<file path="src/rtl/vram_arbiter.sv">
// Single-port sprite VRAM arbiter: scan-out reads have strict priority, host
// accesses use a req/ack handshake and fill the free issue slots.
module vram_arbiter #(
  parameter int ADDR_WIDTH        = 10,
  parameter int DATA_WIDTH        = 8,
  parameter bit BLANK_ONLY_WRITES = 1'b1
) (
  input  logic                  clk,
  input  logic                  rst,
  input  logic                  video_enable,
  input  logic                  vid_req,
  input  logic [ADDR_WIDTH-1:0] vid_addr,
  output logic [DATA_WIDTH-1:0] vid_data,
  output logic                  vid_valid,
  input  logic                  host_req,
  input  logic                  host_we,
  input  logic [ADDR_WIDTH-1:0] host_addr,
  input  logic [DATA_WIDTH-1:0] host_wdata,
  output logic [DATA_WIDTH-1:0] host_rdata,
  output logic                  host_ack,
  output logic                  host_busy,
  output logic [ADDR_WIDTH-1:0] mem_addr,
  output logic                  mem_write,
  output logic [DATA_WIDTH-1:0] mem_wdata,
  input  logic [DATA_WIDTH-1:0] mem_rdata
);

  typedef enum logic [1:0] {IDLE, PEND, RD_WAIT, DONE} state_t;

  state_t                  state, state_nx;
  logic                    rd_cnt, rd_cnt_nx;
  logic                    pend_we;
  logic [ADDR_WIDTH-1:0]   pend_addr;
  logic [DATA_WIDTH-1:0]   pend_wdata;
  logic [1:0]              vid_tag;
  logic                    host_grant;

  // Writes may be held off during active display to avoid tearing; reads never are.
  assign host_grant = (state == PEND) && !vid_req &&
                      (!pend_we || !BLANK_ONLY_WRITES || !video_enable);

  assign host_ack  = (state == DONE);
  assign host_busy = (state != IDLE);

  always_comb begin
    // NOTE: every signal assigned here gets a default first so no latch is inferred.
    state_nx  = state;
    rd_cnt_nx = rd_cnt;
    case (state)
      IDLE:    if (host_req) state_nx = PEND;
      PEND: begin
        if (host_grant) begin
          if (pend_we) begin
            state_nx = DONE;
          end else begin
            state_nx  = RD_WAIT;
            rd_cnt_nx = 1'b1;
          end
        end
      end
      RD_WAIT: begin
        if (rd_cnt == 1'b0) state_nx = DONE;
        else                rd_cnt_nx = 1'b0;
      end
      DONE:    state_nx = IDLE;
      default: state_nx = IDLE;
    endcase
  end

  // NOTE: all state below uses non-blocking assignments so every register
  // samples pre-edge values regardless of statement order.
  always_ff @(posedge clk or posedge rst) begin
    if (rst) begin
      state      <= IDLE;
      rd_cnt     <= 1'b0;
      pend_we    <= 1'b0;
      pend_addr  <= '0;
      pend_wdata <= '0;
      host_rdata <= '0;
    end else begin
      state  <= state_nx;
      rd_cnt <= rd_cnt_nx;
      if (state == IDLE && host_req) begin
        pend_we    <= host_we;
        pend_addr  <= host_addr;
        pend_wdata <= host_wdata;
      end
      if (state == RD_WAIT && rd_cnt == 1'b0) host_rdata <= mem_rdata;
    end
  end

  // VRAM issue port: at most one access loaded per edge, video first.
  always_ff @(posedge clk or posedge rst) begin
    if (rst) begin
      mem_addr  <= '0;
      mem_write <= 1'b0;
      mem_wdata <= '0;
    end else if (vid_req) begin
      mem_addr  <= vid_addr;
      mem_write <= 1'b0;
    end else if (host_grant) begin
      mem_addr  <= pend_addr;
      mem_write <= pend_we;
      if (pend_we) mem_wdata <= pend_wdata;
    end else begin
      mem_write <= 1'b0;
    end
  end

  // Tag shift register tracks video reads through the SRAM's registered output.
  always_ff @(posedge clk or posedge rst) begin
    if (rst) begin
      vid_tag   <= '0;
      vid_valid <= 1'b0;
      vid_data  <= '0;
    end else begin
      vid_tag   <= {vid_tag[0], vid_req};
      vid_valid <= vid_tag[1];
      if (vid_tag[1]) vid_data <= mem_rdata;
    end
  end

endmodule

</file>
<file path="config.mk">
export PLATFORM = asap7
export DESIGN_NAME = vram_arbiter
export DESIGN_NICKNAME = d
export VERILOG_FILES = /design/src/rtl/vram_arbiter.sv
export SDC_FILE = /design/constraint.sdc
export NUM_CORES = 1
export LEC_CHECK = 0
export ABC_AREA = 1
export BUFFER_PORTS_ARGS = -buffer_cell BUFx2_ASAP7_75t_R
export CELL_PAD_IN_SITES_DETAIL_PLACEMENT = 1
export CELL_PAD_IN_SITES_GLOBAL_PLACEMENT = 1
export CORE_MARGIN = 1
export CORE_UTILIZATION = 43
export CORNER = BC
export CTS_CLUSTER_DIAMETER = 8
export DETAILED_ROUTE_END_ITERATION = 7
export PLACE_DENSITY_LB_ADDON = 0.1
export SYNTH_ARGS = -nofsm -noshare
export SYNTH_HDL_FRONTEND = slang
export SYNTH_SLANG_ARGS = --single-unit
</file>
<file path="constraint.sdc">
# times in ps, capacitances in fF
create_clock -name clk -period 220 [get_ports clk]
set_input_delay 22 -clock clk [delete_from_list [all_inputs] [get_ports clk]]
set_output_delay 22 -clock clk [all_outputs]
set_load 1 [all_outputs]
</file>
==> flow_metrics.tcl, run 1 <==
set metrics [dict create \
    grt_first_pass_wirelength_mm 1.45 \
    drt_iter0_markers 17 \
    clock-sinks 60 \
    synthCells 286 \
    vdd_drop_max_v 0.00846 \
    antenna_cells 0 \
    die_h_microns 12.0 \
    hp-class "in -> async" \
    grt_max_degree 32 \
    dr_total_vias 3085 \
    yosysMostFrequentCell "DFFASRHQNx1" \
    startpoint_type "flop" \
    clkLatencyLatePin_ps 45 \
    fmax_mhz 4920 \
    syn_area_per_cell_sq_um 0.149 \
    die-area_sq_um 143 \
    postCtsSetupRepairBufs 0 \
    cts_tree "done" \
    timing.critical_path.fanout_max 29 \
    cts_max_path_buffers 2 \
    crit_type "reg -> reg" \
    rsz0062_at_grt "false" \
    worst_pin_slew_ps 107 \
    r2r_cells 4 \
    yosys.area_share.adder 0 \
    root_buffer "BUFx2" \
    synth_largest_area_cell "DFFASRHQNx1" \
    setup_viol 0 \
    synth_compound_area_frac 0.169 \
    ys_top_cells_by_area "DFFASRHQNx1 53%, NAND2x1 6.1%, NOR2x1 6.1%" \
    power_density_nw_per_um2 31400 \
    cap_violations 0 \
    async_flop_share 1.00 \
    drt-vias-per-instance 5.50 \
    layout-area-overhead-vs-synth_pct 35.6 \
    r2r_start "state[0]" \
    synth.distinct_cells 24 \
    fin_hold_ws_ps 3.09 \
    initial_core_util 0.442 \
    worstPathArrival_ps 235 \
    grt_pass1_vias 3124 \
    ant_nets 0 \
    slew_headroom 0.664 \
    grt.busiest_layer "M3" \
    hpwl_microns 601 \
    place_congestion 0.514 \
    drive_gt1_frac 0.382 \
    setup-tns-final_ps 0 \
    die_w_microns 12.0 \
    reg2reg_to "pend_addr[8]" \
    synth_seq_cells 60 \
    period_share 0.924 \
    drcViolationCount 0 \
    yosys.area_share.simple 0.202 \
    nNetsFinal 526 \
    drt_wl_total_microns 895 \
    wire_per_inst_microns 1.60 \
    r2r_slack_ps 17 \
    core-area_sq_um 96.6 \
    dr.pass1.iters 4 \
    use_m4 0.0311 \
    grt.total_usage 0.0802 \
    use_m2 0.165 \
    ys_seq_area_frac 0.533 \
    synth-xor-area-share 0 \
    cts_buffers 9 \
    yosysTopAreaCellShare 0.533 \
    portBuffers 79 \
    synthTopCellsByCount "60 x DFFASRHQNx1, 53 x INVx1, 30 x NAND2x1, 30 x NOR2x1, 28 x AO21x1" \
    use_m3 0.167 \
    cts.htree.levels 3 \
    required_ps 252 \
    ios 80 \
    num_rows 36 \
    finalMaxSlewViolations 0 \
    post-route-min-period_ps 203 \
    synth_warnings 1 \
    p_leak_uw 0.0253 \
    synth_comb_area_leader "simple AND/OR/NAND/NOR gates" \
    hold_violations 0 \
    synth-main-ff-cell "DFFASRHQNx1" \
    status "complete, no violations" \
    synth_area_sq_um 42.7 \
    clk_pin_slew_ps 25 \
    globalRouteOverflowTotal 0 \
    clock_skew_ps 3.33 \
    crit_path_end_kind "flop" \
]
==> metal layers <==
layer	wire length [microns]	part of all wire	vias to the layer above
M1	-	-	1220
M2	330	0.37	1680
M3	449	0.50	135
M4	70	0.078	50
M5	45	0.050	0
M6	0	0	0
M7	0	0	-
==> state kept, by name (all words and copies together), names as in the netlist, 2 cells and up <==
signal / count
vid_data: 8
state: 2
host_rdata: 8
mem_wdata: 8
pend_wdata: 8
vid_tag: 2
pend_addr: 10
mem_addr: 10
==> report_power, final <==
| part | switching [uW] | leakage [uW] | internal, uW | total, uW |
|---|---|---|---|---|
| Combinational | 447 | 0.0172 | 356 | 803 |
| Sequential | 101 | 0.00699 | 615 | 715 |
| Clock | 163 | 0.00120 | 138 | 301 |
| Total | 711 | 0.0253 | 1110 | 1820 |
==> repair_timing <==
action | CTS | global route
resized for setup | 0 | 0
hold buffers | 55 | 3
hold endpoints to repair | 72 | 3
==> how the worst max path moves through the flow <==
| stage | from | to | depth (start not counted) |
|---|---|---|---|
| after global placement | state[0] | pend_addr[8] | 4 |
| after CTS | state[0] | pend_addr[2] | 4 |
| after floorplan | state[1] | mem_wdata[0] | 5 |
| after detailed placement | state[0] | pend_addr[9] | 4 |
| after global routing | state[0] | pend_addr[7] | 4 |
| final | state[0] | pend_addr[8] | 4 |
==> through the flow <==
| step | power (uW) | cell area (sq um) | setup slack, ps | cells | utilization |
|---|---|---|---|---|---|
| floorplan | 1360 | 45.3 | 51.2 | 345 | - |
| global placement | 1500 | 52.1 | 29.8 | 487 | 0.539 |
| detailed placement | 1510 | 52.1 | 27.4 | 487 | 0.539 |
| CTS | 1830 | 57.7 | 21.8 | 558 | 0.597 |
| global route | 1890 | 57.9 | 12.2 | 561 | 0.599 |
| finish | 1820 | 57.9 | 16.8 | 561 | 0.599 |
==> final cells by class <==
class	count	area, sq um
fill	765	38.7
sequential	60	22.7
multi-input combinational	156	15.8
timing repair buffer	142	10.5
tie	60	2.62
inverter	55	2.49
tap	72	2.10
clock buffer	12	1.24
clock inverter	4	0.365
==> kinds of logic (layout without fill, tap and decap cells) <==
kind of cell,after synthesis,count (layout)
other,1,60
AND/OR/NAND/NOR,85,85
AO/OA/AOI/OAI,71,71
flip-flops,60,60
buffers and inverters,69,213
==> critical path, cell delays in order (launching register included) <==
cell	delay, ps
DFFASRHQNx1	68
NAND2x2	27
INVx5	12
NAND2x2	43
OA21x2	28
==> layout by cell type, fill, tap and decap left out <==
| cell | synthesis | routed |
|---|---|---|
| AOI21x1 | 10 | 10 |
| BUFx12 | 0 | 1 |
| OAI21x1 | 11 | 11 |
| NAND2x1 | 30 | 30 |
| NOR2x2 | 1 | 1 |
| INVx5 | 1 | 2 |
| AO21x1 | 28 | 28 |
| BUFx8 | 0 | 2 |
| BUFx2 | 6 | 146 |
| INVx2 | 1 | 2 |
| NAND2x2 | 4 | 4 |
| BUFx3 | 4 | 4 |
| NAND3x1 | 9 | 9 |
| TIEHIx1 | 1 | 60 |
| AOI22x1 | 1 | 1 |
| INVx1 | 53 | 52 |
| OR4x1 | 1 | 1 |
| NOR3x2 | 1 | 1 |
| OA21x2 | 20 | 20 |
| NOR2x1 | 30 | 30 |
| AND3x1 | 9 | 9 |
| INVx4 | 0 | 3 |
| OAI22x1 | 1 | 1 |
| BUFx6f | 1 | 1 |
| DFFASRHQNx1 | 60 | 60 |
Note: power is estimated with default switching activity, not from simulation.
==> inputs of run 2 (changes only) <==
- ABC_AREA: 1 -> 0
- CAP_MARGIN: unset -> 30
- SETUP_SLACK_MARGIN: unset -> 2.0
==> run 2 against run 1 <==
Net effect: first-iteration DRC count rose to 3.2 times the previous value; final cell count fell by 5.2%; setup slack improved by 15 ps; synthesized area fell by 8.1%; critical path type unchanged; clock skew fell by 0.33 ps; final area fell by 4.0%; total power fell by 8.6%; register-to-register slack improved by 15 ps; die area fell by 6.8%; highest routed layer unchanged; critical endpoint is now host_rdata[7].
==> flow_metrics.tcl, run 2 <==
set metrics [dict create \
    post-route-min-period_ps 188 \
    nNetsFinal 499 \
    clkPwrFrac 0.177 \
    drt-vias-per-instance 5.58 \
    layout_common_cells "165 x BUFx2, 60 x DFFASRHQNx1, 60 x TIEHIx1, 43 x INVx1" \
    postCtsSetupRepairBufs 0 \
    path_cells "INVx3 > OR3x1 > NAND2x1 > OA21x2" \
    crit_type "reg -> reg" \
    hp-class "in -> reg" \
    cap_violations 0 \
    p_total_uw 1660 \
    r2r_slack_ps 32 \
    synth_area_sq_um 39.2 \
    timing.critical_path.fanout_max 16 \
    yosys.area_share.adder 0 \
    ant_nets 0 \
    internal-power_uw 1110 \
    postLayoutCoreUtil 0.619 \
    ys_top_cells_by_area "DFFASRHQNx1 58%, OA21x2 9.1%, NAND2x1 7.8%" \
    setup-tns-final_ps 0 \
    clock-sinks 60 \
    hold_end "pend_addr[9]" \
    async_flop_share 1.00 \
    drt_wl_total_microns 852 \
    worst_path_max_delay_cell "DFFASRHQNx1" \
    slew_headroom 0.634 \
    clock_skew_ps 2.99 \
    drcViolationCount 0 \
    grt_max_degree 39 \
    startpoint_type "flop" \
    grt_pass1_vias 2911 \
    wl_m3_microns 420 \
    drt-m2-wl_microns 314 \
    required_ps 251 \
    period_share 0.854 \
    drt_iter0_markers 54 \
    dr.pass1.iters 3 \
    clk_pin_slew_ps 22 \
    synthCells 240 \
    hold_violations 0 \
    synth_compound_area_frac 0.179 \
    globalRouteOverflowTotal 0 \
    synth_largest_area_cell "DFFASRHQNx1" \
    rsz0062_at_grt "false" \
    cts_tree "done" \
    place_congestion 0.524 \
    placed_cells 439 \
    cts_buffers 9 \
    layout-area-overhead-vs-synth_pct 41.7 \
    cts_max_path_buffers 2 \
    synth-main-ff-cell "DFFASRHQNx1" \
    p_leak_uw 0.0249 \
    final_common_cell "BUFx2" \
    status "complete, no violations" \
    fin_hold_ws_ps 2.68 \
    ys_seq_area_frac 0.580 \
    final_cells 532 \
    n_fill_cell 712 \
    power_frac_comb 0.372 \
    r2r_cells 4 \
    synth.distinct_cells 24 \
    hpwl_microns 551 \
    setup_viol 0 \
    synth_comb_area_leader "compound AO/OA/AOI/OAI gates" \
    drive_gt1_frac 0.494 \
    worst_pin_slew_ps 117 \
    root_buffer "BUFx2" \
    synthTopCellsByCount "60 x DFFASRHQNx1, 44 x INVx1, 35 x NAND2x1, 35 x OA21x2, 12 x AO21x1" \
    yosys.area_share.simple 0.150 \
    synth-xor-area-share 0 \
    top_regs "mem_addr: 10 flops, pend_addr: 10 flops" \
    switchingPower_uw 550 \
    crit_path_end_kind "flop" \
    dr_total_vias 2971 \
    p_seq_frac 0.452 \
    r2r_start "state[0]" \
    wire_per_inst_microns 1.60 \
    initial_core_util 0.437 \
    cts.htree.levels 3 \
    switching_share 0.331 \
    grt.total_usage 0.0791 \
    num_rows 35 \
    reg2reg_to "host_rdata[7]" \
    die_w_microns 11.6 \
    core-area_sq_um 89.8 \
    hold_depth 3 \
    fmax_mhz 5320 \
    portBuffers 79 \
    die-area_sq_um 133 \
    synth_warnings 1 \
    max_stage_delay_ps 65 \
    path_delay_family "simple AND/OR/NAND/NOR gates" \
    routed-wl-m4_microns 76 \
    ios 80 \
    worstPathArrival_ps 219 \
    vdd_drop_max_v 0.00641 \
    grt_first_pass_wirelength_mm 1.36 \
    synth_seq_cells 60 \
    power_density_nw_per_um2 29900 \
    yosysMostFrequentCell "DFFASRHQNx1" \
    antenna_cells 0 \
    clkLatencyLatePin_ps 44 \
    die_h_microns 11.6 \
    finalMaxSlewViolations 0 \
    yosysTopAreaCellShare 0.580 \
    cp_num_buf_inv 1 \
    hp-start "host_addr[9]" \
    syn_area_per_cell_sq_um 0.163 \
]
==> run 2: worst reg2reg max path, delay by kind of cell, from the launching register on <==
kind                   cells  stage delay [ps]
DFF                        1               65
buffers and inverters      1               12
and+or+nand+nor            2               81
AOI/OAI and AO/OA          1               18
==> run 2: power groups by stage <==
stage / Combinational, uW / Clock, uW / Sequential [uW]
2_1_floorplan: 486 / 0 / 745
3_5_place_dp: 589 / 0 / 764
3_3_place_gp: 580 / 0 / 762
4_1_cts: 614 / 298 / 751
5_1_grt: 652 / 311 / 762
6_report: 618 / 294 / 751
==> run 2: timing repair <==
item                                    in CTS  in global routing
endpoints found under the setup margin       0                  0
hold buffers                                57                 20
resized for setup                            0                  0
endpoints found under the hold margin       46                 22
==> run 2: logic make-up (layout without fill, tap and decap cells) <==
family                 after synthesis  in the layout
buffers and inverters               57            220
AO/OA/AOI/OAI                       60             60
AND/OR/NAND/NOR                     62             62
other                                1             60
flip-flops                          60             60
==> run 2: layout make-up <==
type                    count  area, sq um  area share
multi-input cells         122         12.9       0.232
well taps                  70         2.04      0.0367
repair buffers            158         11.6       0.209
clock buffers              13         1.36      0.0244
flip-flops and latches     60         22.7       0.409
clock inverters             3        0.219     0.00394
tie cells                  60         2.62      0.0472
inverters                  46         2.07      0.0373
==> run 2: worst max path at each step <==
stage              from             to  cells past startpoint
5_1_grt        state[0]  host_rdata[7]                      4
2_1_floorplan  state[0]  host_rdata[0]                      6
3_5_place_dp   state[0]  host_rdata[6]                      4
4_1_cts        state[0]  host_rdata[5]                      4
3_3_place_gp   state[0]  host_rdata[1]                      4
6_report       state[0]  host_rdata[7]                      4
==> run 2: metal layers <==
layer  track usage  vias up  part of all wire
M1               -     1126                 -
M2           0.178     1644              0.37
M3           0.152      148              0.49
M4          0.0291       53             0.089
M5          0.0311        0             0.047
M6               0        0                 0
M7               0        -                 0
==> run 2: through the flow <==
step / instance area [sq um] / setup slack (ps)
4_1_cts: 54.1 / 33.9
5_1_grt: 55.6 / 27.8
3_3_place_gp: 48.4 / 40.1
2_1_floorplan: 41.8 / 53.9
3_5_place_dp: 48.4 / 37.5
6_report: 55.6 / 32.2
==> inputs of run 3 (changes only) <==
- CORE_UTILIZATION: 43 -> 46
- clock period: 220 -> 230 ps (I/O delays scaled with it)
==> run 3 against run 2 <==
Net effect: setup slack better by 9.2 ps; global-route usage grew 0.77 points; sequential power fell by 3.9%; combinational power down 4.0%; sequential share of layout area up 0.67 points; sequential cell count stayed put; routed wire length grew 8.0%; clock skew increased by 0.78 ps; non-clock buffer count down 11; register-to-register slack improved by 9 ps; total power fell by 3.0%; maximum frequency is 0.43% lower.
==> flow_metrics.tcl, run 3 (synthesis results as in run 2) <==
set metrics [dict create \
    die_h_microns 11.2 \
    dr.pass1.iters 3 \
    preCtsSetupSlack_ps 46.9 \
    finalMaxSlewViolations 0 \
    clkLatencyLatePin_ps 45 \
    path_delay_family "simple AND/OR/NAND/NOR gates" \
    num_rows 33 \
    slew_headroom 0.677 \
    antenna_cells 0 \
    ant_nets 0 \
    drt_iter0_markers 67 \
    status "complete, no violations" \
    root_buffer "BUFx2" \
    wire_per_inst_microns 1.78 \
    period_share 0.820 \
    r2r_slack_ps 41 \
    startpoint_type "flop" \
    dr_total_vias 2927 \
    path_cells "INVx3 > OR3x1 > NAND2x1 > OA21x2" \
    clock_skew_ps 3.78 \
    clk_pin_slew_ps 21 \
    post-route-min-period_ps 189 \
    cp_num_buf_inv 1 \
    r2r_cells 4 \
    cap_violations 0 \
    globalRouteOverflowTotal 0 \
    core-area_sq_um 81.8 \
    grt.total_usage 0.0868 \
    n_fill_cell 649 \
    postLayoutCoreUtil 0.668 \
    cts.htree.levels 3 \
    initial_core_util 0.479 \
    cts_max_path_buffers 2 \
    portBuffers 79 \
    hp-start "host_we" \
    cts_buffers 9 \
    required_ps 261 \
    top_regs "mem_addr: 10 flops, pend_addr: 10 flops" \
    final_cells 516 \
    setup_viol 0 \
    reg2reg_to "host_rdata[0]" \
    hold_end "pend_we" \
    nNetsFinal 488 \
    power_density_nw_per_um2 29500 \
    cts_tree "done" \
    grt_pass1_vias 2821 \
    timing.critical_path.fanout_max 16 \
    worst_path_max_delay_cell "DFFASRHQNx1" \
    hold_depth 3 \
    crit_type "reg -> reg" \
    final_common_cell "BUFx2" \
    placed_cells 434 \
    fmax_mhz 5300 \
    drcViolationCount 0 \
    drt-vias-per-instance 5.67 \
    worstPathArrival_ps 220 \
    crit_path_end_kind "flop" \
    vdd_drop_max_v 0.00611 \
    worst_pin_slew_ps 103 \
    ios 80 \
    p_leak_uw 0.0245 \
    hp-class "in -> reg" \
    setup-tns-final_ps 0 \
    rsz0062_at_grt "false" \
    place_congestion 0.507 \
    drive_gt1_frac 0.480 \
    die_w_microns 11.2 \
    layout-area-overhead-vs-synth_pct 39.4 \
    r2r_start "state[0]" \
    max_stage_delay_ps 66 \
    cts-resized-gates 0 \
    layout_common_cells "157 x BUFx2, 60 x DFFASRHQNx1, 60 x TIEHIx1, 43 x INVx1" \
    p_total_uw 1610 \
    clock-sinks 60 \
    setup_ws_ps 41.4 \
    grt_max_degree 39 \
    hold_violations 0 \
    grt_first_pass_wirelength_mm 1.36 \
    die-area_sq_um 126 \
    hpwl_microns 551 \
    drt_wl_total_microns 920 \
]
## run 3: how the worst max path moves through the flow
stage	endpoint	cells past startpoint	from	slack, ps
final	host_rdata[0]	4	state[0]	41
after global routing	host_rdata[1]	4	state[0]	36
after CTS	host_rdata[4]	4	state[0]	43
after detailed placement	host_rdata[0]	4	state[0]	47
after global placement	host_rdata[2]	4	state[0]	50
after floorplan	host_rdata[0]	6	state[0]	64
## run 3: what timing repair did
action                                  4_1_cts  5_1_grt
endpoints found under the setup margin        0        0
endpoints found under the hold margin        73       24
hold buffers                                 43       24
setup buffers                                 0        0
## run 3: metal layers
metal	share of wire	wire [microns]	vias to the layer above	global-route usage
M6	0	0	0	0
M5	0.040	37	0	0.0355
M2	0.35	322	1621	0.185
M7	0	0	-	0
M1	-	-	1103	-
M3	0.52	476	158	0.174
M4	0.090	83	45	0.0342
## run 3: worst min-delay path: stages
cell	delay, ps
BUFx2	11
BUFx2	12
OA21x2	15
## run 3: cell type report
cell class,count,area (sq um),area share
flip-flops and latches,60,22.7,0.416
multi-input cells,122,12.9,0.236
repair buffers,147,10.8,0.197
tie cells,60,2.62,0.0480
inverters,46,2.07,0.0379
well taps,66,1.92,0.0352
clock buffers,15,1.62,0.0296
## run 3: where the power goes
part	switching (uW)	leakage [uW]	internal (uW)
clock	137	0.00124	160
combinational	267	0.0160	326
sequential	124	0.00727	599
total	528	0.0245	1080
## run 3: metrics by stage
| stage | cell area, sq um | hold WS [ps] |
|---|---|---|
| final | 54.7 | 3.25 |
| after global routing | 54.7 | -0.170 |
| after CTS | 52.9 | 0.194 |
| after detailed placement | 48.2 | 31.6 |
| after global placement | 48.2 | 31.2 |
| after floorplan | 41.8 | 13.0 |
